===== config.mk =====
export PLATFORM = ihp-sg13g2
export DESIGN_NAME = corevx_tlb
export DESIGN_NICKNAME = d
export VERILOG_FILES = /design/src/rtl/corevx_tlb_pkg.sv /design/src/rtl/corevx_tlb_perm_check.sv /design/src/rtl/corevx_tlb.sv
export SDC_FILE = /design/constraint.sdc
export NUM_CORES = 1
export LEC_CHECK = 0
export BUFFER_PORTS_ARGS = -buffer_cell sg13g2_buf_2
export CAP_MARGIN = 25
export CORE_MARGIN = 17
export CORE_UTILIZATION = 30
export DETAILED_ROUTE_END_ITERATION = 16
export PLACE_DENSITY = 0.45
export SLEW_MARGIN = 25
export SYNTH_ARGS = -nofsm -noshare
export SYNTH_HDL_FRONTEND = slang
export SYNTH_SLANG_ARGS = --single-unit

===== constraint.sdc =====
create_clock -name clk -period 6.7 [get_ports clk]
set_clock_uncertainty 0.05 [all_clocks]
set_input_delay 0.67 -clock clk [delete_from_list [all_inputs] [get_ports clk]]
set_output_delay 0.67 -clock clk [all_outputs]
set_load 0.005 [all_outputs]

===== src/rtl/corevx_tlb_pkg.sv =====
// corevx_tlb_pkg: shared encodings for the corevx TLB.
// Holds request command codes, PTE access-bit positions and FSM state type.
package corevx_tlb_pkg;

    // req_cmd encodings (2'b00 is reserved and handled as a read)
    localparam logic [1:0] CMD_READ  = 2'b01;
    localparam logic [1:0] CMD_WRITE = 2'b10;
    localparam logic [1:0] CMD_EXEC  = 2'b11;

    // PTE access bit positions within bits[7:0]
    localparam int AB_V = 0;
    localparam int AB_R = 1;
    localparam int AB_W = 2;
    localparam int AB_X = 3;
    localparam int AB_U = 4;
    localparam int AB_G = 5;
    localparam int AB_A = 6;
    localparam int AB_D = 7;

    typedef enum logic [1:0] {
        ST_IDLE        = 2'd0,
        ST_LOOKUP      = 2'd1,
        ST_REFILL_REQ  = 2'd2,
        ST_REFILL_WAIT = 2'd3
    } tlb_state_e;

endpackage


===== src/rtl/corevx_tlb_perm_check.sv =====
// corevx_tlb_perm_check: combinational Sv32 permission check.
// Shared by the hit path and the refill path of corevx_tlb.
module corevx_tlb_perm_check
    import corevx_tlb_pkg::*;
(
    input  logic [1:0] cmd,
    input  logic       user,
    input  logic       perm_r,
    input  logic       perm_w,
    input  logic       perm_x,
    input  logic       perm_u,
    input  logic       perm_a,
    input  logic       perm_d,
    output logic       pagefault
);

    logic is_write;
    logic is_exec;
    logic is_read;

    // Reserved command 00 falls through to the read check.
    always_comb begin
        is_write  = (cmd == CMD_WRITE);
        is_exec   = (cmd == CMD_EXEC);
        is_read   = !is_write && !is_exec;
        pagefault = (is_read  && !perm_r)
                 || (is_write && !(perm_w && perm_d))
                 || (is_exec  && !perm_x)
                 || !perm_a
                 || (user != perm_u);
    end

endmodule


===== src/rtl/corevx_tlb.sv =====
// corevx_tlb: direct-mapped Sv32 TLB with PTW refill controller.
// Optional feature macro: COREVX_TLB_STATS_EN adds stat_hits/stat_misses counters.
//
// state          | meaning
// ST_IDLE        | ready for a request (blocked while flush is high)
// ST_LOOKUP      | compare latched VPN against the indexed entry
// ST_REFILL_REQ  | holding PTW resolve request until ack
// ST_REFILL_WAIT | waiting for PTW done; respond and possibly install
module corevx_tlb
    import corevx_tlb_pkg::*;
#(
    parameter int ENTRIES_W = 4
) (
    input  logic        clk,
    input  logic        rst,
    input  logic        req_valid,
    input  logic [19:0] req_vpn,
    input  logic [1:0]  req_cmd,
    input  logic        req_user,
    output logic        req_ready,
    output logic        resp_valid,
    output logic [21:0] resp_ppn,
    output logic [7:0]  resp_access_bits,
    output logic        resp_pagefault,
    output logic        resp_accessfault,
    input  logic        satp_mode,
    input  logic        flush,
    output logic        ptw_resolve_request,
    input  logic        ptw_resolve_ack,
    output logic [19:0] ptw_virtual_address,
    input  logic        ptw_resolve_done,
    input  logic        ptw_resolve_pagefault,
    input  logic        ptw_resolve_accessfault,
    input  logic [7:0]  ptw_resolve_access_bits,
    input  logic [21:0] ptw_resolve_physical_address
`ifdef COREVX_TLB_STATS_EN
    ,
    output logic [31:0] stat_hits,
    output logic [31:0] stat_misses
`endif
);

    localparam int ENTRIES = 1 << ENTRIES_W;
    localparam int TAG_W   = 20 - ENTRIES_W;

    tlb_state_e            state;
    logic [19:0]           cur_vpn;
    logic [1:0]            cur_cmd;
    logic                  cur_user;
    logic                  flush_seen;
    logic [21:0]           last_ppn;
    logic [7:0]            last_bits;

    logic [ENTRIES-1:0]    valid;
    logic [TAG_W-1:0]      tag_mem  [ENTRIES];
    logic [21:0]           ppn_mem  [ENTRIES];
    logic [7:0]            bits_mem [ENTRIES];

    logic [ENTRIES_W-1:0]  idx;
    logic                  hit;
    logic                  fill;
    logic                  use_perm;
    logic                  ptw_pf;
    logic                  ptw_af;
    logic                  perm_pf;
    logic [21:0]           sel_ppn;
    logic [7:0]            sel_bits;

    assign idx                 = cur_vpn[ENTRIES_W-1:0];
    assign hit                 = valid[idx] && (tag_mem[idx] == cur_vpn[19:ENTRIES_W]);
    assign req_ready           = (state == ST_IDLE) && !flush;
    assign ptw_resolve_request = (state == ST_REFILL_REQ);
    assign ptw_virtual_address = cur_vpn;
    assign resp_ppn            = sel_ppn;
    assign resp_access_bits    = sel_bits;
    assign resp_accessfault    = ptw_af;
    assign resp_pagefault      = !ptw_af && (ptw_pf || (use_perm && perm_pf));

    // Response selection; outside a response the last delivered values are held.
    always_comb begin
        resp_valid = 1'b0;
        sel_ppn    = last_ppn;
        sel_bits   = last_bits;
        use_perm   = 1'b0;
        ptw_pf     = 1'b0;
        ptw_af     = 1'b0;
        fill       = 1'b0;
        case (state)
            ST_LOOKUP: begin
                if (!satp_mode) begin
                    resp_valid = 1'b1;
                    sel_ppn    = {2'b00, cur_vpn};
                    sel_bits   = 8'hFF;
                end else if (hit) begin
                    resp_valid = 1'b1;
                    sel_ppn    = ppn_mem[idx];
                    sel_bits   = bits_mem[idx];
                    use_perm   = 1'b1;
                end
            end
            ST_REFILL_WAIT: begin
                if (ptw_resolve_done) begin
                    resp_valid = 1'b1;
                    sel_ppn    = ptw_resolve_physical_address;
                    sel_bits   = ptw_resolve_access_bits;
                    if (ptw_resolve_accessfault) begin
                        ptw_af = 1'b1;
                    end else if (ptw_resolve_pagefault) begin
                        ptw_pf = 1'b1;
                    end else begin
                        use_perm = 1'b1;
                        fill     = !flush && !flush_seen;
                    end
                end
            end
            default: ;
        endcase
    end

    corevx_tlb_perm_check u_perm_check (
        .cmd       (cur_cmd),
        .user      (cur_user),
        .perm_r    (sel_bits[AB_R]),
        .perm_w    (sel_bits[AB_W]),
        .perm_x    (sel_bits[AB_X]),
        .perm_u    (sel_bits[AB_U]),
        .perm_a    (sel_bits[AB_A]),
        .perm_d    (sel_bits[AB_D]),
        .pagefault (perm_pf)
    );

    // Request/refill FSM with latched request and held response data.
    always_ff @(posedge clk) begin
        if (rst) begin
            state      <= ST_IDLE;
            cur_vpn    <= '0;
            cur_cmd    <= '0;
            cur_user   <= 1'b0;
            flush_seen <= 1'b0;
            last_ppn   <= '0;
            last_bits  <= '0;
        end else begin
            if (resp_valid) begin
                last_ppn  <= sel_ppn;
                last_bits <= sel_bits;
            end
            case (state)
                ST_IDLE: begin
                    if (req_valid && req_ready) begin
                        cur_vpn    <= req_vpn;
                        cur_cmd    <= req_cmd;
                        cur_user   <= req_user;
                        flush_seen <= 1'b0;
                        state      <= ST_LOOKUP;
                    end
                end
                ST_LOOKUP: begin
                    if (!satp_mode || hit) state <= ST_IDLE;
                    else                   state <= ST_REFILL_REQ;
                end
                ST_REFILL_REQ: begin
                    if (flush) flush_seen <= 1'b1;
                    if (ptw_resolve_ack) state <= ST_REFILL_WAIT;
                end
                ST_REFILL_WAIT: begin
                    if (flush) flush_seen <= 1'b1;
                    if (ptw_resolve_done) state <= ST_IDLE;
                end
                default: state <= ST_IDLE;
            endcase
        end
    end

    // Valid bits: flush clears everything and wins over a same-cycle install.
    always_ff @(posedge clk) begin
        if (rst)        valid      <= '0;
        else if (flush) valid      <= '0;
        else if (fill)  valid[idx] <= 1'b1;
    end

    // Entry payload storage, written only on a clean refill.
    always_ff @(posedge clk) begin
        if (fill) begin
            tag_mem[idx]  <= cur_vpn[19:ENTRIES_W];
            ppn_mem[idx]  <= ptw_resolve_physical_address;
            bits_mem[idx] <= ptw_resolve_access_bits;
        end
    end

`ifdef COREVX_TLB_STATS_EN
    // Hit/miss counters for translated lookups only; flush leaves them alone.
    always_ff @(posedge clk) begin
        if (rst) begin
            stat_hits   <= '0;
            stat_misses <= '0;
        end else if (state == ST_LOOKUP && satp_mode) begin
            if (hit) stat_hits   <= stat_hits + 32'd1;
            else     stat_misses <= stat_misses + 32'd1;
        end
    end
`endif

endmodule


* Word level (Yosys, flattened, before mapping)
Memory sizes are Yosys's and may differ from the RTL's. A register that Yosys moved wholly into a read port is not among the register bits.
Cells that the tools add are included.
Widths: inputs -> output; s select.
** Storage, ports and cells
- Register bits after elaboration :: 72
- Bits in writable memories :: 736
- Input bits :: 62
- Output and inout bits :: 55
- Logic and storage cells :: 108
- Memories :: 3
** Operators by class
- Magnitude comparators :: 2
- Eq/ne operators :: 11
- Multiplexer cells :: 48
- Bitwise operators :: 1
- Reductions and logical operators :: 35
** Memory list
- ppn_mem :: depth 16, width 22, read ports 1, clocked after Yosys merged registers in 1, wr ports 1, line corevx_tlb.sv:56 : logic [21:0] ppn_mem [ENTRIES];
- tag_mem :: depth 16, width 16, read ports 1, clocked after Yosys merged registers in 1, wr ports 1, line corevx_tlb.sv:55 : logic [TAG_W-1:0] tag_mem [ENTRIES];
- bits_mem :: depth 16, width 8, read ports 1, clocked after Yosys merged registers in 1, wr ports 1, line corevx_tlb.sv:57 : logic [7:0] bits_mem [ENTRIES];
** Operator list (count)
- $mux 22 :: 3
- $pmux 22 s2 :: 1
- $mux 1 :: 24
- $mux 4 :: 6
- $mux 8 :: 3
- $eq 16x16->1 :: 1
- $or 16x16->16 :: 1
- $pmux 8 s2 :: 1
- $logic_and 1x1->1 :: 12
- $logic_not 1->1 :: 10
- $eq 2x2->1 const B :: 4
- $mux 2 :: 4
- $pmux 2 s4 :: 1
- $logic_or 1x1->1 :: 6
- $ne 2x1->1 const B :: 3
- $pmux 1 s2 :: 3
- $reduce_and 3->1 :: 2
- $lt 4x5->1 const B :: 1
- $bmux 1 s4 :: 1
- $demux 1 s4 :: 1
- $ge 4x1->1 const B :: 1
- $reduce_or 2->1 :: 2
- $eq 2x1->1 const B :: 1
- $logic_not 2->1 :: 1
- other kinds (4) :: 4

* Logic depth before layout (Yosys ltp)
Gate-level depths: netlist of run 1.
- Depth after elaboration :: 16
- Gate-level depth with buffers :: 17
- Depth with buffers taken out :: 10

* Cells and area by module
From an unflattened synthesis of run 1, not the netlist that was laid out.
** Second synthesis, totals
- Cells, all modules :: 2590
- Area total of the unflattened synthesis :: 69933.3 µm²
** Modules (own cells, without submodules)
- corevx_tlb :: times used 1, cells an instance 2584, area an instance 69869.8 µm², sequential area each 39778.9 µm²
- corevx_tlb_perm_check :: times used 1, cells an instance 6, area an instance 63.5 µm², sequential area each 0.0 µm²

* Least setup slack after synthesis of run 1
No wires, ideal clock.
- Path kind :: flip-flop to output port
- From :: reg (tool-made name)
- To :: out resp_pagefault
- Arrival time :: 1.925 ns
- Data required time :: 5.980 ns
- Path slack :: 4.055 ns
- Cell stages (with the launch flop) :: 13
- Buffers on the path :: 3
- Cell sequence :: dfrbpq_1 -> buf_4 -> buf_8 -> buf_4 -> mux4_1 -> mux4_1 -> xor2_1 -> or4_1 -> or4_1 -> mux2_1 -> o21ai_1 -> a221oi_1 -> nand3b_1
** RTL lines
- end, declared :: line corevx_tlb.sv:24 : output logic resp_pagefault,

==> qor.txt, run 1 <==
largest family of logic cells by synthesized area = multiplexers
DP HPWL = 116000 µm
die width = 516 µm
CTS Buf Count = 119
Req. time, crit path = 5.98 ns
leakage dissipation = 9.68 µW
initial antenna violation count = 0
Peak VDD IR = 0.00530 V
worst-case clock buffer depth = 3
max-cap viol count = 0
vias after detailed routing = 22.1k
clk sinks = 812
drt pass-1 iters = 4
f_max = 184 MHz
vias in the first global route = 24.4k
vias per inst = 5.99
Yosys warning count = 1
Critical Path Max Stage Delay = 0.72 ns
CP endpoint kind = output port
PostCTS Resize Cnt = 0
core area = 229000 µm²
Worst Tran Pin Value = 0.906 ns
Area Overhead vs Synth = 17.6%
Hold Buf Count CTS = 0
Fill cells = 14.0k
Synth Register Bits = 812
ranking of synthesized cells by area = dfrbpq_1 57%, mux2_1 21%, mux4_1 11%, buf_1 1.8%, nand2_1 1.0%
arrival time at the worst endpoint = 4.72 ns
period utilization = 81.1%
Slowest cell on crit path = nand4_1
RSZ-0062 raised after global routing = no
failing checks = max-fanout violations
Die Y = 516 µm
Buf/Inv on CP = 6
cell row count = 126
Synth top area share = 57.2%
drt drc = 0
mean post-synth cell area = 26.7 µm²
worst hold path class = flip-flop to flip-flop
proportion of synthesized area in mux cells = 32.4%
Die ar. = 266000 µm²
Period minus WS final = 5.44 ns
Synth area leader = dfrbpq_1
1st-iter DRT viols = 884
total track usage = 7.55%
H-tree depth = 4
Core Util, Final = 35.7%
setup bufs post-CTS = 0
post-synth cell types = 37
CTS tree = done
Syn Inst Count = 2607
ANT nets after route = 0
Final setup viols = 0
RePlAce Congestion = 0.449
critical-path maximum fanout = 8
top_reg_cell synth = dfrbpq_1
status = finished with violations
max-fanout violation count = 1
hold_ws = 0.239 ns
final setup TNS = 0 ns
CP Class = flip-flop to output port
final wirelength = 156000 µm
Top-Level Pins = 117
CTS root buf = buf_16
xor and xnor fraction of the mapped netlist area = 0.229%
Slew Viols, Final = 0
area share of and/or/nand/nor cells after synthesis = 3.69%
multi-input logic area = 26600 µm²
initial core utilization = 30.4%
Clock transition at path regs = 0.03 ns
Power Density = 139 nW/µm²
max_slew headroom = 63.9%
PortBufs = 116
most used cell, CP = buf_1
critical path startpoint category = flip-flop
critical path cell sequence = buf_1, buf_1, buf_1, mux4_1, mux2_1, xnor2_1, nand4_1, a22oi_1, nand4_1, nor2_2, buf_1, buf_1, nand2_1, nand3_1, buf_2
Final Hold Violating Endpoints = 0
latest clock arrival within the worst-skew pair = 0.37 ns
grt total ovfl = 0
Compound-Gate Fraction of Synth Area = 1.93%
CP delay by family, top = buffers and inverters
share of post-route cells with drive strength above 1 = 7.21%
Post-layout nets = 3743
TAP cells = 0
FF+latch area = 39800 µm²
routed length per instance = 42.3 µm
first-pass GRT wire length = 220000 µm
largest net degree at the start of global routing = 17
Seq/Total Area, Yosys = 57.2%
synthesized cell area = 69600 µm²
==> layout by cell type (no fill, tap or decap), types with 40 or more instances in the layout <==
master and n:
buf_2 124, mux4_1 208, nand2_1 96, mux2_1 807, dfrbpq_1 812, a21oi_1 47, buf_16 129, nor2b_1 40
tiehi 812, nor2_1 60, o21ai_1 43, buf_1 320
==> cells in the mapped netlist, types with 3 or more instances <==
cell and count:
a21o_1 3, a21oi_1 47, a221oi_1 7, a22oi_1 33, and2_1 11, and4_1 3, buf_1 172, buf_2 69
buf_4 43, buf_8 17, dfrbpq_1 812, inv_1 26, mux2_1 807, mux4_1 208, nand2_1 96, nand2b_1 26
nand3_1 20, nand3b_1 5, nand4_1 5, nor2_1 60, nor2_2 4, nor2b_1 40, nor3_1 7, nor4_1 4
o21ai_1 43, or2_1 12, or4_1 4, xnor2_1 5, xor2_1 6
==> cells by family after synthesis <==
group                     after synthesis
AOI/OAI and AO/OA                     135
xor gates and xnor gates               11
buffers and inverters                 331
DFF                                   812
muxes                                1015
other                                   1
and+or+nand+nor                       302
==> final timing paths <==
| check | slack, ns | to | from | cells past startpoint |
|---|---|---|---|---|
| hold / removal | 0.24 | tag_mem[10][11] | tag_mem[10][11] | 2 |
| setup reg to reg | 2.16 | last_ppn[10] | flip-flop | 15 |
| hold reg to reg | 0.24 | tag_mem[10][11] | tag_mem[10][11] | 2 |
| setup / recovery | 1.26 | resp_ppn[10] | flip-flop | 15 |
==> power breakdown <==
part | switching (µW) | internal, µW
Combinational | 220 | 190
Clock | 1520 | 2790
Sequential | 18.7 | 6590
Total | 1750 | 9570
==> per-layer routing <==
layer   global-route usage, %  share of wire (%)  wire length [µm]  vias to the layer above
Metal5                      0                  0                 0                        -
Metal4                 0.0155               0.90              1400                        0
Metal3                   13.6                 49             76900                      163
Metal2                   16.9                 50             77800                    10300
Metal1                      -                  -                 -                    11700
==> per-stage QoR <==
stage	setup WS, ns	instances	cell area (µm²)	total power [µW]
floorplan	4.06	3418	75500	6960
global placement	1.59	3560	75900	7080
detailed placement	1.48	3560	75900	7080
CTS	0.979	3690	81800	11400
global route	0.662	3690	81800	11600
finish	1.26	3691	81800	11300
==> worst reg2reg max path: stages (launching register included) <==
cell and delay [ns]:
dfrbpq_1 0.38, buf_1 0.35, buf_1 0.30, buf_1 0.39
mux4_1 0.22, mux2_1 0.13, xnor2_1 0.11, nand4_1 0.14
a22oi_1 0.28, nand4_1 0.72, nor2_2 0.25, buf_1 0.36
buf_1 0.35, nand2_1 0.12, nand3_1 0.14, nor2b_1 0.12
==> area by class of cell <==
type                    count  area share [%]
clock buffers             129            7.15
tie cells                 812            7.20
clock inverters             1          0.0133
flip-flops and latches    812            48.6
inverters                  28           0.191
diodes                      1         0.00665
multi-input cells        1463            32.6
repair buffers            445            4.23
==> registers in the layout, summed over array words and instances, names as in the netlist, named ones only <==
| signal | cells |
|---|---|
| cur_user | 1 |
| ptw_virtual_address | 20 |
| last_bits | 8 |
| tag_mem | 256 |
| valid | 16 |
| ppn_mem | 352 |
| flush_seen | 1 |
| cur_cmd | 2 |
| state | 2 |
| bits_mem | 128 |
| last_ppn | 22 |
(Power assumes the default switching activity.)
==> run 2: changes to the inputs <==
PLACE_DENSITY = 0.47   (was 0.45)
clock period = 4.7 ns   (was 6.7 ns; I/O delays follow)
==> run 2 against run 1 <==
The run still ends with max-fanout violations unresolved. Register-to-register slack worse by 0.89 ns. Clock power is 42% higher. Critical path depth shrank 2. Clock-buffer cell count unchanged. First-iteration DRC count decreased by 13%. Wire length rose by 0.49%. Global-route usage barely moved. Hold slack worse by 0.0095 ns. Core utilization grew 0.20 points. Sequential power is 43% higher. Die area did not move. Setup slack worse by 0.69 ns. Highest routed layer is now Metal5.
==> qor.txt, run 2 (synthesis results as in run 1) <==
status = finished with violations
failing checks = max-fanout violations
most flop-heavy register = ppn_mem
design internal power = 13600 µW (+43%)
CP endpoint kind = output port
Req. time, crit path = 4.18 ns (-1.80 ns)
wl on Metal2 = 79700 µm (+2.3%)
ANT nets after route = 0 (unchanged)
Power Density = 196 nW/µm² (+42%)
initial core utilization = 30.4% (unchanged)
initial antenna violation count = 2 (+2)
Die ar. = 266000 µm² (unchanged)
f_max = 242 MHz
Hold Buf Count CTS = 0 (unchanged)
Critical Path Max Stage Delay = 0.52 ns (-0.20 ns)
drt drc = 0 (unchanged)
RePlAce Congestion = 0.456 (+1.7%)
DP HPWL = 118000 µm (+1.8%)
first-pass GRT wire length = 221000 µm (+0.42%)
Slew Viols, Final = 0 (unchanged)
vias per inst = 5.96 (-0.56%)
Peak VDD IR = 0.00491 V (-7.3%)
Final Hold Violating Endpoints = 0 (unchanged)
leakage dissipation = 9.67 µW (-0.16%)
vias after detailed routing = 22.2k (+0.30%)
Slowest cell on crit path = nor2_2
final setup TNS = 0 ns (unchanged)
RSZ-0062 raised after global routing = no
clk sinks = 812 (unchanged)
diode count = 0 (-1)
CTS tree = done
biggest registers after layout = ppn_mem: 352 flops, tag_mem: 256 flops, bits_mem: 128 flops
Final setup viols = 0 (unchanged)
total track usage = 7.57% (+0.021 points)
critical path startpoint category = flip-flop
final wirelength = 157000 µm (+0.49%)
clock share of power = 38.1% (about the same)
cell row count = 126 (unchanged)
max-fanout violation count = 1 (unchanged)
Area Overhead vs Synth = 18.2%
PostCTS Resize Cnt = 0 (unchanged)
latest clock arrival within the worst-skew pair = 0.36 ns (about the same)
core area = 229000 µm² (unchanged)
max_slew headroom = 74.0% (+10 points)
die width = 516 µm (unchanged)
switch share = 15.5% (+0.021 points)
vias in the first global route = 24.7k (+1.4%)
max FFs per register = 352 (unchanged)
period utilization = 87.8%
arrival time at the worst endpoint = 3.60 ns (-1.12 ns)
worst-case clock buffer depth = 3 (unchanged)
DR WL Metal3 = 76300 µm (-0.83%)
sequential share of power = 58.3% (about the same)
most frequent cells in the layout = 812 x dfrbpq_1, 812 x tiehi, 807 x mux2_1
H-tree depth = 4 (unchanged)
most used cell, CP = buf_1
max-cap viol count = 0 (unchanged)
setup bufs post-CTS = 0 (unchanged)
largest net degree at the start of global routing = 17 (unchanged)
CTS root buf = buf_16
Clock transition at path regs = 0.03 ns (about the same)
Die Y = 516 µm (unchanged)
PortBufs = 116 (unchanged)
share of post-route cells with drive strength above 1 = 8.27% (+1.1 points)
Sw Pwr = 2510 µW (+43%)
worst hold path class = primary input to flip-flop
Gate power share = 3.6% (about the same)
Worst Tran Pin Value = 0.652 ns (-0.254 ns)
Period minus WS final = 4.12 ns
DR WL Metal4 = 963 µm (-31%)
routed length per instance = 42.2 µm (-0.37%)
CTS Buf Count = 119 (unchanged)
critical-path maximum fanout = 8 (unchanged)
Post-layout nets = 3776 (+0.88%)
drt pass-1 iters = 4 (unchanged)
critical path cell sequence = buf_1, buf_1, mux4_1, mux4_1, or2_1, a221oi_1, and4_1, nand4_1, nor2_2, buf_1, nand2_1, nand3_1, buf_2
CP Class = flip-flop to output port
TAP cells = 0 (unchanged)
1st-iter DRT viols = 772 (-13%)
Top-Level Pins = 117 (unchanged)
Tot Pwr = 16200 µW (+43%)
grt total ovfl = 0 (unchanged)
-- run 2: cell count changes in the layout (fill, tap and decap cells not counted), sizes merged --
cell       before  now
antennanp       1    0
buf           574  607
-- run 2: path summary, 6_finish.rpt --
kind / startpoint / depth (start not counted) / slack [ns] / to
hold reg to reg: tag_mem[6][11] / 2 / 0.24 / tag_mem[6][11]
setup / recovery: flip-flop / 13 / 0.58 / resp_ppn[4]
setup reg to reg: flip-flop / 13 / 1.27 / last_ppn[4]
hold / removal: req_vpn[9] / 3 / 0.23 / ptw_virtual_address[9]
-- run 2: final cells by class --
| type | instances | area (µm²) |
|---|---|---|
| Clock buffer | 129 | 5850 |
| Clock inverter | 1 | 10.9 |
| Fill cell | 13900 | 147000 |
| Inverter | 28 | 156 |
| Multi-Input combinational cell | 1463 | 26600 |
| Sequential cell | 812 | 39800 |
| Tie cell | 812 | 5890 |
| Timing Repair Buffer | 478 | 3920 |
-- run 2: worst max-delay path, delay by kind of cell (launching register included) --
| kind | cells | cell delay (ns) |
|---|---|---|
| multiplexers | 2 | 0.42 |
| AO/OA/AOI/OAI | 1 | 0.14 |
| AND/OR/NAND/NOR | 6 | 1.49 |
| flip-flops | 1 | 0.31 |
| buffers and inverters | 4 | 0.90 |
-- run 2: per-layer routing --
metal	GRT usage (%)	share of wire (%)	up-vias
Metal1	-	-	11700
Metal5	0	0.0096	-
Metal4	0.0279	0.61	2
Metal2	17.0	51	10300
Metal3	13.5	49	122
-- run 2: metrics by stage --
stage / util [%] / hold WS (ns) / cell area [µm²] / instances / setup WS (ns)
floorplan: - / 0.212 / 75500 / 3418 / 2.26
global placement: 33.3 / 0.232 / 76400 / 3593 / 0.831
detailed placement: 33.3 / 0.229 / 76400 / 3593 / 0.788
CTS: 35.9 / 0.115 / 82300 / 3723 / 0.288
global route: 35.9 / 0.122 / 82300 / 3723 / 0.0580
finish: 35.9 / 0.230 / 82300 / 3723 / 0.575
-- run 2: power by group through the flow --
| stage | Combinational [µW] | Sequential [µW] | Clock (µW) |
|---|---|---|---|
| 5_1_grt | 647 | 9420 | 6460 |
| 3_3_place_gp | 594 | 9500 | 0 |
| 4_1_cts | 593 | 9420 | 6210 |
| 6_report | 589 | 9420 | 6150 |
| 3_5_place_dp | 591 | 9500 | 0 |
| 2_1_floorplan | 446 | 9480 | 0 |
==> run 3: changes to the inputs <==
BUFFER_PORTS_ARGS = -buffer_cell sg13g2_buf_4   (was -buffer_cell sg13g2_buf_2)
SLEW_MARGIN = not set   (was 25)
==> run 3 against run 2 <==
The run still ends with max-fanout violations unresolved. Sequential power hardly changed. Clock-buffer cell count stayed put. Final cell count is 0.30% higher. Largest power group unchanged. First-iteration DRC count is 2.8% lower. Via count is 0.26% lower. Clock power hardly changed. Die area stayed put. Critical endpoint is now resp_ppn[5]. Total power is 0.23% higher. Combinational power is 3.6% higher. Critical path depth is 1 higher. Flip-flop and latch count stayed put. Critical path type unchanged. Fmax is 1.5% lower.
==> qor.txt, run 3 (synthesis results as in run 1) <==
status = finished with violations
Power Density = 195 nW/µm² (-0.52%)
Buf/Inv on CP = 5 (+1)
CP Class = flip-flop to output port
switch share = 15.6% (+0.063 points)
initial core utilization = 30.4% (unchanged)
cell row count = 126 (unchanged)
Die Y = 516 µm (unchanged)
most frequent cells in the layout = 812 x dfrbpq_1, 812 x tiehi, 807 x mux2_1
PortBufs = 116 (unchanged)
CTS tree = done
vias in the first global route = 24.7k (-0.15%)
clk sinks = 812 (unchanged)
Die ar. = 266000 µm² (unchanged)
Final Hold Violating Endpoints = 0 (unchanged)
PostCTS Resize Cnt = 0 (unchanged)
critical path cell sequence = buf_2, buf_2, buf_1, mux4_1, mux2_1, mux2_1, xor2_1, nor4_2, nand4_1, buf_1, mux2_1, nor2_1, nor3_1, buf_4
RePlAce Congestion = 0.455 (-0.28%)
Slew Viols, Final = 0 (unchanged)
clock share of power = 38.1% (about the same)
Period minus WS final = 4.19 ns (+0.0608 ns)
first-pass GRT wire length = 221000 µm (+0.23%)
period utilization = 89.1% (+1.3 points)
Final setup viols = 0 (unchanged)
worst hold path class = primary input to flip-flop
Inst Count DP = 3600 (+0.19%)
final setup TNS = 0 ns (unchanged)
CP endpoint kind = output port
routed length per instance = 42.3 µm (+0.36%)
drt drc = 0 (unchanged)
hold_ws = 0.189 ns (-0.0406 ns)
total track usage = 7.60% (+0.026 points)
failing checks = max-fanout violations
CTS root buf = buf_16
vias after detailed routing = 22.1k (-0.26%)
initial antenna violation count = 0 (-2)
max-fanout violation count = 1 (unchanged)
Slowest cell on crit path = nor3_1
core area = 229000 µm² (unchanged)
f_max = 239 MHz (-1.5%)
max-cap viol count = 0 (unchanged)
sequential share of power = 58.1% (-0.2 points)
share of post-route cells with drive strength above 1 = 8.11% (-0.16 points)
RSZ-0062 raised after global routing = no
Top-Level Pins = 117 (unchanged)
latest clock arrival within the worst-skew pair = 0.37 ns (about the same)
most flop-heavy register = ppn_mem
Fill cells = 13.9k (-0.38%)
DP HPWL = 119000 µm (+0.77%)
arrival time at the worst endpoint = 3.67 ns (+0.07 ns)
vias per inst = 5.93 (-0.56%)
CTS Buf Count = 119 (unchanged)
Critical Path Max Stage Delay = 0.38 ns (-0.14 ns)
Clock transition at path regs = 0.03 ns (about the same)
largest net degree at the start of global routing = 17 (unchanged)
1st-iter DRT viols = 750 (-2.8%)
design internal power = 13700 µW (+0.15%)
max_slew headroom = 59.7% (-14 points)
Worst Tran Pin Value = 1.01 ns (+0.358 ns)
leakage dissipation = 9.65 µW (-0.20%)
diode count = 0 (unchanged)
critical-path maximum fanout = 8 (unchanged)
most used cell, CP = mux2_1
CP delay by family, top = buffers and inverters
Req. time, crit path = 4.18 ns (about the same)
multi-input logic area = 26600 µm² (unchanged)
final wirelength = 158000 µm (+0.66%)
ANT nets after route = 0 (unchanged)
Gate power share = 3.8% (+0.2 points)
Sw Pwr = 2520 µW (+0.63%)
Area Overhead vs Synth = 19.1%
max FFs per register = 352 (unchanged)
critical path startpoint category = flip-flop
worst-case clock buffer depth = 3 (unchanged)
die width = 516 µm (unchanged)
Peak VDD IR = 0.00352 V (-28%)
biggest registers after layout = ppn_mem: 352 flops, tag_mem: 256 flops, bits_mem: 128 flops
grt total ovfl = 0 (unchanged)
Hold Buf Count CTS = 0 (unchanged)
drt pass-1 iters = 4 (unchanged)
Post-layout nets = 3787 (+0.29%)
TAP cells = 0 (unchanged)
FF+latch area = 39800 µm² (unchanged)
final cell count without fillers = 3734 (+0.30%)
H-tree depth = 4 (unchanged)
[run 3: path summary, 6_finish.rpt]
kind	start	end	slack, ns	cells past startpoint
hold / removal	rst	last_bits[6]	0.19	2
hold reg to reg	tag_mem[11][11]	tag_mem[11][11]	0.24	2
setup / recovery	flip-flop	resp_ppn[5]	0.51	14
setup reg to reg	state[0]	tag_mem[14][0]	1.24	9
[run 3: layout make-up]
class,instances,share of cell area [%]
tie cells,812,7.11
inverters,28,0.188
repair buffers,489,5.48
clock inverters,1,0.0131
clock buffers,129,7.06
multi-input cells,1463,32.1
flip-flops and latches,812,48.0
[run 3: what timing repair did]
action / 4_1_cts / 5_1_grt
hold endpoints to repair: 0 / 0
setup buffers: 0 / 4
setup endpoints to repair: 0 / 9
[run 3: power by group through the flow]
stage | clock, µW | sequential, µW | combinational [µW]
after floorplan | 0 | 9480 | 446
after global placement | 0 | 9500 | 613
after detailed placement | 0 | 9500 | 611
after CTS | 6220 | 9420 | 613
after global routing | 6480 | 9420 | 666
final | 6170 | 9420 | 610
[run 3: per-layer routing]
metal   GRT usage [%]  wire (µm)
Metal3           13.7      77600
Metal2           16.9      79500
Metal4              0        804
Metal5              0         22
[run 3: per-stage QoR]
stage / power (µW) / instance area [µm²] / utilization [%] / worst slack, ns
3_5_place_dp: 10100 / 77000 / 33.6 / 0.551
6_report: 16200 / 82900 / 36.2 / 0.514
5_1_grt: 16600 / 82900 / 36.2 / 0.0150
2_1_floorplan: 9920 / 75500 / - / 2.26
4_1_cts: 16300 / 82800 / 36.2 / 0.0777
3_3_place_gp: 10100 / 77000 / 33.6 / 0.599
